$ cat src/rtl/cla_multiword_add_seq.sv
// Multi-precision add/subtract sequencer: streams two W-bit operands LSB byte
// first through one shared 8-bit carry-lookahead adder, chaining the carry
// through a register, then reports result, carry-out and signed overflow.

// 8-bit carry-lookahead adder: every carry is a flat sum of generate terms
// gated by the propagate run above them.
module carry_lookahead_adder_8b (
    input  logic [7:0] iA,
    input  logic [7:0] iB,
    input  logic       iCarryIn,
    output logic [7:0] oSum,
    output logic       oCarry
);
    logic [7:0] gen;
    logic [7:0] prop;
    logic [8:0] carry;
    logic       propRun;

    assign gen  = iA & iB;
    assign prop = iA ^ iB;

    // Lookahead carries: c[i+1] = g[i] | p[i]g[i-1] | ... | p[i..0]cin
    always_comb begin
        carry    = '0;
        propRun  = 1'b0;
        carry[0] = iCarryIn;
        for (int i = 0; i < 8; i++) begin
            carry[i+1] = gen[i];
            propRun    = prop[i];
            for (int j = 7; j >= 0; j--) begin
                if (j < i) begin
                    carry[i+1] = carry[i+1] | (propRun & gen[j]);
                    propRun    = propRun & prop[j];
                end
            end
            carry[i+1] = carry[i+1] | (propRun & iCarryIn);
        end
    end

    assign oSum   = prop ^ carry[7:0];
    assign oCarry = carry[8];
endmodule

module cla_multiword_add_seq #(
    parameter int unsigned NUM_BYTES = 4
) (
    input  logic                   iClk,
    input  logic                   iRstn,
    input  logic                   iStart,
    input  logic                   iSub,
    input  logic                   iCarryIn,
    input  logic [8*NUM_BYTES-1:0] iA,
    input  logic [8*NUM_BYTES-1:0] iB,
    output logic                   oBusy,
    output logic                   oDone,
    output logic [8*NUM_BYTES-1:0] oResult,
    output logic                   oCarry,
    output logic                   oOverflow
);
    localparam int unsigned W     = 8 * NUM_BYTES;
    localparam int unsigned IDX_W = (NUM_BYTES > 1) ? $clog2(NUM_BYTES) : 1;
    localparam logic [IDX_W-1:0] LAST_IDX = IDX_W'(NUM_BYTES - 1);

    typedef enum logic [1:0] {
        IDLE = 2'd0,
        RUN  = 2'd1,
        DONE = 2'd2
    } state_t;

    state_t           state;
    state_t           stateNext;
    logic [IDX_W-1:0] byteIdx;
    logic [IDX_W+2:0] byteOff;
    logic             carryReg;
    logic [W-1:0]     aReg;
    logic [W-1:0]     bReg;
    logic [7:0]       claA;
    logic [7:0]       claB;
    logic [7:0]       claSum;
    logic             claCarry;
    logic             isLast;

    assign byteOff = {byteIdx, 3'b000};
    assign claA    = aReg[byteOff +: 8];
    assign claB    = bReg[byteOff +: 8];
    assign isLast  = (byteIdx == LAST_IDX);

    carry_lookahead_adder_8b uCla (
        .iA       (claA),
        .iB       (claB),
        .iCarryIn (carryReg),
        .oSum     (claSum),
        .oCarry   (claCarry)
    );

    // State register
    always_ff @(posedge iClk or negedge iRstn) begin
        if (!iRstn) begin
            state <= IDLE;
        end else begin
            state <= stateNext;
        end
    end

    // Next-state logic: one RUN cycle per byte, one DONE cycle, back to IDLE
    always_comb begin
        stateNext = state;
        case (state)
            IDLE:    if (iStart) stateNext = RUN;
            RUN:     if (isLast) stateNext = DONE;
            DONE:    stateNext = IDLE;
            default: stateNext = IDLE;
        endcase
    end

    // Status flags registered from the upcoming state so they align with it
    always_ff @(posedge iClk or negedge iRstn) begin
        if (!iRstn) begin
            oBusy <= 1'b0;
            oDone <= 1'b0;
        end else begin
            oBusy <= (stateNext != IDLE);
            oDone <= (stateNext == DONE);
        end
    end

    // Operand latch, byte-serial datapath and result/flag registers
    always_ff @(posedge iClk or negedge iRstn) begin
        if (!iRstn) begin
            aReg      <= '0;
            bReg      <= '0;
            carryReg  <= 1'b0;
            byteIdx   <= '0;
            oResult   <= '0;
            oCarry    <= 1'b0;
            oOverflow <= 1'b0;
        end else begin
            case (state)
                IDLE: begin
                    if (iStart) begin
                        aReg      <= iA;
                        bReg      <= iSub ? ~iB : iB;
                        carryReg  <= iSub ? 1'b1 : iCarryIn;
                        byteIdx   <= '0;
                        oResult   <= '0;
                        oCarry    <= 1'b0;
                        oOverflow <= 1'b0;
                    end
                end
                RUN: begin
                    oResult[byteOff +: 8] <= claSum;
                    carryReg              <= claCarry;
                    if (isLast) begin
                        byteIdx   <= '0;
                        oCarry    <= claCarry;
                        oOverflow <= (aReg[W-1] == bReg[W-1]) && (claSum[7] != aReg[W-1]);
                    end else begin
                        byteIdx <= byteIdx + IDX_W'(1);
                    end
                end
                default: begin
                end
            endcase
        end
    end
endmodule

$ cat config.mk
export PLATFORM = ihp-sg13g2
export DESIGN_NAME = cla_multiword_add_seq
export DESIGN_NICKNAME = d
export VERILOG_FILES = /design/src/rtl/cla_multiword_add_seq.sv
export SDC_FILE = /design/constraint.sdc
export NUM_CORES = 1
export LEC_CHECK = 0
export ABC_CLOCK_PERIOD_IN_PS = 4300
export BUFFER_PORTS_ARGS = -buffer_cell sg13g2_buf_2
export CAP_MARGIN = 40
export CORE_UTILIZATION = 52
export CTS_CLUSTER_DIAMETER = 100
export DETAILED_ROUTE_END_ITERATION = 12
export GPL_ROUTABILITY_DRIVEN = 0
export PLACE_DENSITY = 0.73
export SYNTH_ARGS = -nofsm -noshare
export SYNTH_HDL_FRONTEND = slang
export SYNTH_SLANG_ARGS = --single-unit
$ cat constraint.sdc
create_clock -name iClk -period 4.3 [get_ports iClk]
set_input_delay 0.86 -clock iClk [delete_from_list [all_inputs] [get_ports iClk]]
set_output_delay 0.86 -clock iClk [all_outputs]
set_load 0.005 [all_outputs]
==> results of run 1 <==
[routing by layer]
metal,wire [um],share of wire,track usage
Metal4,191,0.012,0
Metal2,9052,0.55,0.2101
Metal5,0,0,0
Metal3,7167,0.44,0.1259
[cell families after synthesis]
logic type | after synthesis
AO/OA/AOI/OAI | 85
XOR/XNOR | 47
buffers and inverters | 43
flip-flops | 104
multiplexers | 49
AND/OR/NAND/NOR | 104
[cell usage after synthesis (5+ instances only)]
| library cell | instances |
|---|---|
| mux4_1 | 16 |
| a21oi_1 | 6 |
| xnor2_1 | 42 |
| nand2_1 | 56 |
| and2_1 | 5 |
| mux2_1 | 33 |
| xor2_1 | 5 |
| buf_1 | 27 |
| o21ai_1 | 71 |
| inv_1 | 11 |
| dfrbpq_1 | 104 |
| nand3_1 | 23 |
| nor2_1 | 7 |
[area by class of cell]
| class | instances | area [um^2] | area share |
|---|---|---|---|
| clock buffers | 17 | 391.9 | 0.03747 |
| clock inverters | 8 | 43.55 | 0.004164 |
| inverters | 11 | 59.88 | 0.005725 |
| multi-input cells | 285 | 3554 | 0.3399 |
| flip-flops and latches | 104 | 5095 | 0.4872 |
| repair buffers | 155 | 1314 | 0.1256 |
[registers in the layout (all words and copies together) (netlist names)]
register,cells
carryReg,1
oBusy,1
state,1
oOverflow,1
byteIdx,2
bReg,32
aReg,32
oDone,1
oResult,32
oCarry,1
[tightest hold or removal path, stage by stage (launching register included)]
cell and delay (ns):
dfrbpq_1 0.18, nand2_1 0.03, o21ai_1 0.04
[final timing paths]
path,end,slack (ns),depth (start not counted)
min in group asynchronous,bReg[17]$_DFFE_PN0P_,0.72,1
min,bReg[5]$_DFFE_PN0P_,0.28,2
max,oOverflow$_DFFE_PN0P_,1.52,11
max reg2reg,oOverflow$_DFFE_PN0P_,1.52,11
max in group asynchronous,oResult[21]$_DFFE_PN0P_,2.55,6
min reg2reg,bReg[5]$_DFFE_PN0P_,0.28,2
[metrics by stage]
stage / utilization / std cells / cell area, um^2
after floorplan: - / 432 / 9018
after detailed placement: 0.5951 / 555 / 10020
after global routing: 0.6210 / 580 / 10460
after global placement: 0.5951 / 555 / 10020
after CTS: 0.6210 / 580 / 10460
final: 0.6210 / 580 / 10460
==> out/results.tsv, run 1 <==
stage	metric	value	unit
run_status	outcome	finished with violations	
run_status	violations	max-fanout violations	
setup_path	critPathSlowestCell	buf_1	
synth	syn_inst	432	
drt	first_pass_iters	4	
clock_tree	clock-root-buffer	buf_4	
floorplan	die_height	166.7	um
synth	yosysWarnings	1	
timing	fin_ws	1.518	ns
synth	synthesis.nets	501	
cells_and_area	nFillCells	837	
drt	viasPerCell	6.128	
cells_and_area	mostFrequentLayoutCells	dfrbpq_1, buf_2, o21ai_1	
placement	io_buffers	104	
floorplan	tap_cells	0	
floorplan	floorplan.initialDensity	0.5354	
synth	avgSynthCellArea	20.87	um^2
drt	first_iter_violations	150	
cells_and_area	area_growth	15.98	%
placement	dpl_worst_slack	1.527	ns
timing	hold_viol_final	0	
drt	ant_nets	0	
grt	grt_max_degree	17	
clock_tree	cts_hold_buf	0	
synth	synth_simple_gate_area_frac	0.09578	
grt	grt_overflow_total	0	
timing	period_needed	2.782	ns
job	drv_cap	0	
setup_path	crit_type	reg -> reg	
cells_and_area	drive_gt1_frac	0.2103	
grt	grt_pass1_wl	26040	um
drt	remaining_drc_errors	0	
grt	grt_antenna_before_repair	0	
timing	fin_skew	0.006785	ns
timing	finalSetupViolations	0	
synth	synth_compound_area_frac	0.08872	
clock_tree	cts_buffer_depth	2	
synth	synth_xor_xnor_area_share	0.07565	
timing	finalSetupTns	0	ns
floorplan	pin_count	105	
timing	fin_crit_sh	0.6470	
synth	ys_ff_latch	104	
timing	slew_viol_final	0	
floorplan	core	0.01684	mm^2
synth	seq_area_frac_synth	0.5650	
setup_path	reg2reg_from	byteIdx[0]$_DFFE_PN0P_	
synth	syn_area	0.009018	mm^2
synth	synth_cell_types	27	
clock_tree	htreeDepth	4	
clock_tree	clkTransAtPathRegs	0.04	ns
synth	synth.area.top_cells	dfrbpq_1, o21ai_1, mux4_1	
setup_path	worstPathCellList	buf_1 -> buf_1 -> mux4_1 -> a22oi_1 -> a221oi_1 -> nor4_1 -> nor4_2 -> a21o_1 -> nand4_1 -> or4_1 -> nand3_1	
placement	hpwl	13090	um
setup_path	cp-start-kind	flop	
grt	grt_pass1_vias	3882	
timing	fin_hold_ws	0.2831	ns
setup_path	cp.required	4.52	ns
synth	ys.flop_type	dfrbpq_1	
min_path	min_from	bReg[5]$_DFFE_PN0P_	
clock_tree	cts_tree	done	
timing	clock.fmax	359.4	MHz
synth	synth_top_area_share	0.5650	
drt	num_vias	3554	
timing	drv_fanout	1	
drt	wl_per_cell	28.29	um
setup_path	arrival	3.01	ns
synth	synth_top_cell_by_area	dfrbpq_1	
min_path	hold_path_class	reg -> reg	
setup_path	cp-end-kind	flop	
setup_path	cp_common_cell	buf_1	
timing	relSlewSlack	0.8448	
grt	grtUsageTotal	0.08158	
setup_path	cp_top_family	simple AND/OR/NAND/NOR gates	
drt	finalWirelength	16410	um
floorplan	die_area	0.02778	mm^2
setup_path	path_buf_inv	2	
clock_tree	cts_setup_buffers	0	
synth	synth_comb_area_leader	multiplexers	
synth	synth.area.mux_share	0.1340	
setup_path	cp-startpoint	byteIdx[0]$_DFFE_PN0P_	
clock_tree	worstSkewPairLatency	0.34	ns
cells_and_area	fin_nets	643	
floorplan	die_w	166.7	um
cells_and_area	antenna_cells	0	
setup_path	path_max_fanout	8	
clock_tree	cts_resized	0	
clock_tree	clock-sinks	104	
floorplan	placementRows	34	
setup_path	cpPeakStageDelay	0.39	ns
timing	worst_pin_slew	0.3891	ns
timing	rsz0062_at_grt	false	
clock_tree	cts_made_buffers	17	
Power of run 1 is left out: the tool's default activity adds up to more than one toggle a clock period on the data nets, which glitch-free logic cannot reach.
==> run 2, diff against run 1 <==
Settings changed: ABC_CLOCK_PERIOD_IN_PS 4300 to 2600.
Clock period 4.3 ns to 2.6 ns, I/O delays scaled along.
==> run 2 against run 1 <==
The flow still finishes with violations (max-fanout violations). Worst hold slack gained 0.0019 ns. Critical path depth is 1 higher. Global-route usage increased by 0.18 points. Final cell count rose by 1.0%. Setup slack worse by 1.2 ns. Sequential share of layout area fell by 0.23 points. Non-clock buffer count up 6. Register-to-register slack worse by 1.2 ns. Fmax is 22% higher. Sequential cell count did not move. Critical endpoint unchanged. Highest routed layer is now Metal5.
==> out/results.tsv, run 2 (same netlist as run 1, synthesis figures left out) <==
stage	metric	value	unit	change
run_status	outcome	finished with violations		
run_status	violations	max-fanout violations		
clock_tree	cts_buffer_depth	2		unchanged
setup_path	r2r_end	oOverflow$_DFFE_PN0P_		
grt	grtUsageTotal	0.08338		+0.001804
clock_tree	clock-root-buffer	buf_4		
timing	drv_fanout	1		unchanged
cells_and_area	reg_top3	aReg x32, bReg x32, oResult x32		
setup_path	reg2reg_from	byteIdx[0]$_DFFE_PN0P_		
job	drv_cap	0		unchanged
setup_path	critical_path.endpoint	oOverflow$_DFFE_PN0P_		
grt	grt_overflow_total	0		unchanged
floorplan	placementRows	34		unchanged
timing	fin_skew	0.01148	ns	+0.004692 ns
clock_tree	cts_hold_buf	0		unchanged
cells_and_area	mostFrequentLayoutCells	buf_2, dfrbpq_1, o21ai_1		
setup_path	crit_type	reg -> reg		
drt	viasPerCell	6.229		+1.6%
timing	rsz0062_at_grt	false		
drt	dr_wl_metal4	404	um	+110%
placement	io_buffers	104		unchanged
floorplan	pin_count	105		unchanged
timing	hold_viol_final	0		unchanged
timing	finalSetupTns	0	ns	unchanged
setup_path	r2r_setup_slack	0.33	ns	-1.19 ns
cells_and_area	antenna_cells	0		unchanged
grt	grt_pass1_vias	3887		+0.13%
cells_and_area	fin_nets	649		+0.93%
grt	grt_antenna_before_repair	0		unchanged
cells_and_area	final_common_cell	buf_2		
setup_path	cp-startpoint	byteIdx[0]$_DFFE_PN0P_		
clock_tree	htreeDepth	4		unchanged
cells_and_area	multiInputGateArea	0.003554	mm^2	unchanged
cells_and_area	final-seq-area	0.005095	mm^2	unchanged
timing	clock.fmax	440.1	MHz	+22%
timing	period_needed	2.272	ns	-0.5099 ns
floorplan	tap_cells	0		unchanged
floorplan	floorplan.initialDensity	0.5354		unchanged
floorplan	die_height	166.7	um	unchanged
timing	relSlewSlack	0.8539		+0.009058
floorplan	core	0.01684	mm^2	unchanged
cells_and_area	nFillCells	851		+1.7%
setup_path	cp.required	2.82	ns	-1.70 ns
cells_and_area	area_growth	16.52	%	
drt	first_iter_violations	192		+28%
clock_tree	cts_made_buffers	17		unchanged
clock_tree	cts_setup_buffers	0		unchanged
drt	metal3RoutedLength	7271	um	+1.5%
floorplan	die_w	166.7	um	unchanged
drt	remaining_drc_errors	0		unchanged
min_path	hold_path_class	reg -> reg		
setup_path	arrival	2.49	ns	-0.52 ns
timing	fin_crit_sh	0.8740		+0.2270
grt	grt_pass1_wl	26220	um	+0.66%
floorplan	die_area	0.02778	mm^2	unchanged
setup_path	ff2ff_path_depth	12		+1
drt	finalWirelength	16820	um	+2.5%
placement	hpwl	13440	um	+2.7%
drt	ant_nets	0		unchanged
clock_tree	clock-sinks	104		unchanged
clock_tree	worstSkewPairLatency	0.34	ns	about the same
setup_path	cp-end-kind	flop		
timing	finalSetupViolations	0		unchanged
timing	worst_pin_slew	0.3664	ns	-0.02271 ns
timing	slew_viol_final	0		unchanged
cells_and_area	drive_gt1_frac	0.2133		+0.002966
clock_tree	cts_tree	done		
drt	first_pass_iters	4		unchanged
drt	wl_metal2	9116	um	+0.71%
clock_tree	cts_resized	0		unchanged
grt	grt_max_degree	17		unchanged
drt	wl_per_cell	28.70	um	+1.4%
setup_path	cp-start-kind	flop		
clock_tree	clkTransAtPathRegs	0.04	ns	about the same
drt	num_vias	3650		+2.7%
setup_path	path_max_fanout	8		unchanged
## run 2: final cells by class
type,count,area share
Sequential cell,104,0.4849
Multi-Input combinational cell,285,0.3383
Timing Repair Buffer,161,0.1297
Clock buffer,17,0.03730
Inverter,11,0.005698
Clock inverter,8,0.004144
## run 2: how the worst min path moves through the flow
stage / depth (start not counted) / start / slack (ns) / endpoint
3_5_place_dp: 2 / oResult[30]$_DFFE_PN0P_ / 0.28 / oResult[30]$_DFFE_PN0P_
4_1_cts: 2 / oResult[24]$_DFFE_PN0P_ / 0.29 / oResult[24]$_DFFE_PN0P_
5_1_grt: 2 / oResult[24]$_DFFE_PN0P_ / 0.30 / oResult[24]$_DFFE_PN0P_
2_1_floorplan: 2 / bReg[10]$_DFFE_PN0P_ / 0.26 / bReg[10]$_DFFE_PN0P_
3_3_place_gp: 2 / oResult[21]$_DFFE_PN0P_ / 0.27 / oResult[21]$_DFFE_PN0P_
6_report: 2 / oResult[26]$_DFFE_PN0P_ / 0.29 / oResult[26]$_DFFE_PN0P_
## run 2: critical path, cell delays in order (launching register included)
cell and delay (ns):
dfrbpq_1 0.23, buf_2 0.19, buf_1 0.26, mux4_1 0.26
nor2_1 0.06, a221oi_1 0.19, nor4_1 0.12, nor4_2 0.29
a21o_1 0.14, nand4_1 0.09, buf_2 0.12, or4_1 0.16
nand3_1 0.04
## run 2: per-layer routing
metal,vias up,track usage,share of wire
Metal1,1908,-,-
Metal2,1672,0.2129,0.54
Metal3,68,0.1279,0.43
Metal4,2,0.002936,0.024
Metal5,-,0,0.0014
## run 2: through the flow
stage / utilization / worst slack [ns] / hold slack (ns) / area, um^2 / std cells
5_1_grt: 0.6239 / 0.1833 / 0.3004 / 10510 / 586
6_report: 0.6239 / 0.3276 / 0.2850 / 10510 / 586
2_1_floorplan: - / 0.8356 / 0.2620 / 9018 / 432
3_3_place_gp: 0.5966 / 0.3661 / 0.2705 / 10050 / 558
4_1_cts: 0.6225 / 0.1944 / 0.2869 / 10480 / 583
3_5_place_dp: 0.5966 / 0.1995 / 0.2758 / 10050 / 558
Power of run 2 is left out for the same reason.
==> run 3, diff against run 2 <==
Settings changed: SYNTH_HIERARCHICAL set to 1.
==> run 3 against run 2 <==
The flow still finishes with violations (max-fanout violations). Count of clock-buffer cells in the layout stayed put. Fmax is 1.9% lower. Register-to-register slack worse by 0.04 ns. Global-route usage is 0.35 points lower. Non-clock buffer count is 9 lower. Highest routed layer is now Metal4.
==> out/results.tsv, run 3 <==
stage	metric	value	unit	change
run_status	outcome	finished with violations		
run_status	violations	max-fanout violations		
synth	synth_simple_gate_area_frac	0.07976		-0.01601
timing	finalSetupTns	0	ns	unchanged
synth	synthTopCellsByCount	dfrbpq_1, mux2_1, a21o_1, xor2_1, and3_1		
drt	finalWirelength	17020	um	+1.2%
setup_path	r2r_end	oResult[14]$_DFFE_PN0P_		
clock_tree	cts_setup_buffers	0		unchanged
grt	grt_overflow_total	0		unchanged
grt	grt_pass1_vias	3770		-3.0%
drt	ant_nets	0		unchanged
clock_tree	cts_tree	done		
drt	dr_wl_metal4	266	um	-34%
clock_tree	clock-sinks	104		unchanged
grt	grt_pass1_wl	26330	um	+0.44%
min_path	holdPathEnd	oResult[27]$_DFFE_PN0P_		
synth	synth_cell_types	34		+26%
timing	worst_pin_slew	0.3750	ns	+0.008633 ns
floorplan	placementRows	35		+2.9%
timing	hold_viol_final	0		unchanged
synth	synth.area.mux_share	0.1866		+0.05255
grt	grt_antenna_before_repair	0		unchanged
cells_and_area	area_growth	12.06	%	
synth	synth_top_cell_by_area	dfrbpq_1		
min_path	min_from	oResult[27]$_DFFE_PN0P_		
drt	wl_metal2	9580	um	+5.1%
min_path	hold_path_class	reg -> reg		
grt	grt_max_degree	17		unchanged
cells_and_area	antenna_cells	0		unchanged
timing	period_needed	2.316	ns	+0.04385 ns
drt	metal3RoutedLength	7171	um	-1.4%
floorplan	die_area	0.02953	mm^2	+6.3%
placement	dpl-instance-area	0.01047	mm^2	+4.2%
setup_path	arrival	2.54	ns	+0.05 ns
setup_path	cp-end-kind	flop		
clock_tree	htreeDepth	4		unchanged
drt	viasPerCell	6.323		+1.5%
setup_path	r2r_setup_slack	0.28	ns	-0.04 ns
synth	yosys.cell_count.top_type	dfrbpq_1		
drt	wl_per_cell	30.50	um	+6.3%
floorplan	tap_cells	0		unchanged
setup_path	ff2ff_path_depth	10		-2
synth	synth_top_area_share	0.5233		-0.04168
clock_tree	cts_hold_buf	0		unchanged
clock_tree	clock-root-buffer	buf_4		
timing	clock.fmax	431.7	MHz	-1.9%
drt	num_vias	3528		-3.3%
synth	yosysWarnings	4		+3
floorplan	die_w	171.8	um	+3.1%
clock_tree	cts_made_buffers	17		unchanged
setup_path	path_max_fanout	7		-1
synth	synth_comb_area_leader	multiplexers		
floorplan	core	0.01804	mm^2	+7.1%
drt	remaining_drc_errors	0		unchanged
placement	dp.cells	533		-4.5%
synth	synth_compound_area_frac	0.07731		-0.01141
cells_and_area	final_cell_area	0.01091	mm^2	+3.8%
floorplan	die_height	171.8	um	+3.1%
cells_and_area	fin_nets	621		-4.3%
job	drv_cap	0		unchanged
clock_tree	worstSkewPairLatency	0.34	ns	about the same
setup_path	reg2reg_from	byteIdx[0]$_DFFE_PN0P_		
setup_path	crit_type	reg -> reg		
timing	relSlewSlack	0.8504		-0.003443
synth	synth_xor_xnor_area_share	0.07007		-0.005582
cells_and_area	final_common_cell	buf_2		
floorplan	pin_count	105		unchanged
cells_and_area	drive_gt1_frac	0.2419		+0.02862
synth	ys.flop_type	dfrbpq_1		
cells_and_area	mostFrequentLayoutCells	buf_2, dfrbpq_1, mux2_1		
clock_tree	cts_resized	0		unchanged
synth	syn_inst	410		-5.1%
setup_path	cp.required	2.82	ns	about the same
timing	drv_fanout	1		unchanged
clock_tree	cts_buffer_depth	2		unchanged
timing	finalSetupViolations	0		unchanged
cells_and_area	fin_cells	558		-4.8%
placement	io_buffers	104		unchanged
synth	seq_area_frac_synth	0.5233		-0.04168
floorplan	floorplan.initialDensity	0.5398		+0.004394
clock_tree	clkTransAtPathRegs	0.04	ns	about the same
cells_and_area	post-route-util	0.6049		-0.01897
setup_path	cp-start-kind	flop		
timing	fin_crit_sh	0.8909		+0.01686
synth	avgSynthCellArea	23.75	um^2	+14%
timing	rsz0062_at_grt	false		
min_path	whs_path_depth	1		-1
drt	first_iter_violations	209		+8.9%
cells_and_area	reg_top3	aReg x32, bReg x32, oResult x32		
timing	slew_viol_final	0		unchanged
synth	ys_ff_latch	104		unchanged
synth	synth.area.top_cells	dfrbpq_1, mux2_1, mux4_1		
timing	fin_skew	0.005166	ns	-0.006311 ns
placement	hpwl	13600	um	+1.2%
drt	first_pass_iters	4		unchanged
grt	grtUsageTotal	0.07990		-0.003488
synth	syn_area	0.009736	mm^2	+8.0%
synth	synthesis.nets	479		-4.4%
[run 3: cell count changes after synthesis, moves of 12 or more]
| cell | previous run | this run |
|---|---|---|
| o21ai_1 | 71 | 14 |
| buf_2 | 0 | 12 |
| xor2_1 | 5 | 35 |
| xnor2_1 | 42 | 12 |
| and3_1 | 0 | 32 |
| mux2_1 | 33 | 61 |
| buf_1 | 27 | 5 |
| a21o_1 | 2 | 35 |
| nand3_1 | 23 | 2 |
| nand2_1 | 56 | 5 |
[run 3: cells by family (layout without fill, tap and decap cells)]
| kind of cell | count (synthesis) | in the layout |
|---|---|---|
| flops | 104 | 104 |
| mux | 82 | 82 |
| simple gates | 73 | 73 |
| compound gates | 66 | 66 |
| xor+xnor | 47 | 47 |
| buf+inv | 38 | 186 |
[run 3: cell type report]
class                   count  area, um^2
flip-flops and latches    104        5095
fillers                   892        7125
inverters                   9       50.80
clock inverters             8       43.55
repair buffers            152        1301
multi-input cells         268        4028
clock buffers              17       391.9
[run 3: stage by stage]
step           hold WS [ns]  worst slack [ns]
2_1_floorplan        0.2874            0.6631
3_3_place_gp         0.2983            0.4441
3_5_place_dp         0.3006            0.3144
4_1_cts              0.3122            0.3080
5_1_grt              0.3207           0.07238
6_report             0.3077            0.2837
[run 3: metal layers]
metal,vias up,GRT usage,part of all wire
Metal1,1854,-,-
Metal2,1613,0.2091,0.56
Metal3,61,0.1199,0.42
Metal4,0,0,0.016
Metal5,-,0,0
[run 3: how the worst max path moves through the flow]
stage                            from                      end  slack, ns
6_report       byteIdx[0]$_DFFE_PN0P_  oResult[14]$_DFFE_PN0P_       0.28
5_1_grt        byteIdx[0]$_DFFE_PN0P_  oResult[22]$_DFFE_PN0P_       0.07
4_1_cts        byteIdx[0]$_DFFE_PN0P_  oResult[14]$_DFFE_PN0P_       0.31
3_5_place_dp   byteIdx[0]$_DFFE_PN0P_  oResult[14]$_DFFE_PN0P_       0.31
3_3_place_gp   byteIdx[0]$_DFFE_PN0P_  oResult[13]$_DFFE_PN0P_       0.44
2_1_floorplan  byteIdx[0]$_DFFE_PN0P_    oOverflow$_DFFE_PN0P_       0.66
[run 3: worst max-delay path: stages (launching register included)]
cell and delay, ns:
dfrbpq_1 0.35, buf_2 0.22, mux4_1 0.33, nor2_1 0.09
or3_1 0.12, a22oi_1 0.18, nor2_1 0.18, or4_1 0.14
nand4_1 0.33, and3_1 0.17, a21o_1 0.10
Power of run 3 is left out for the same reason.
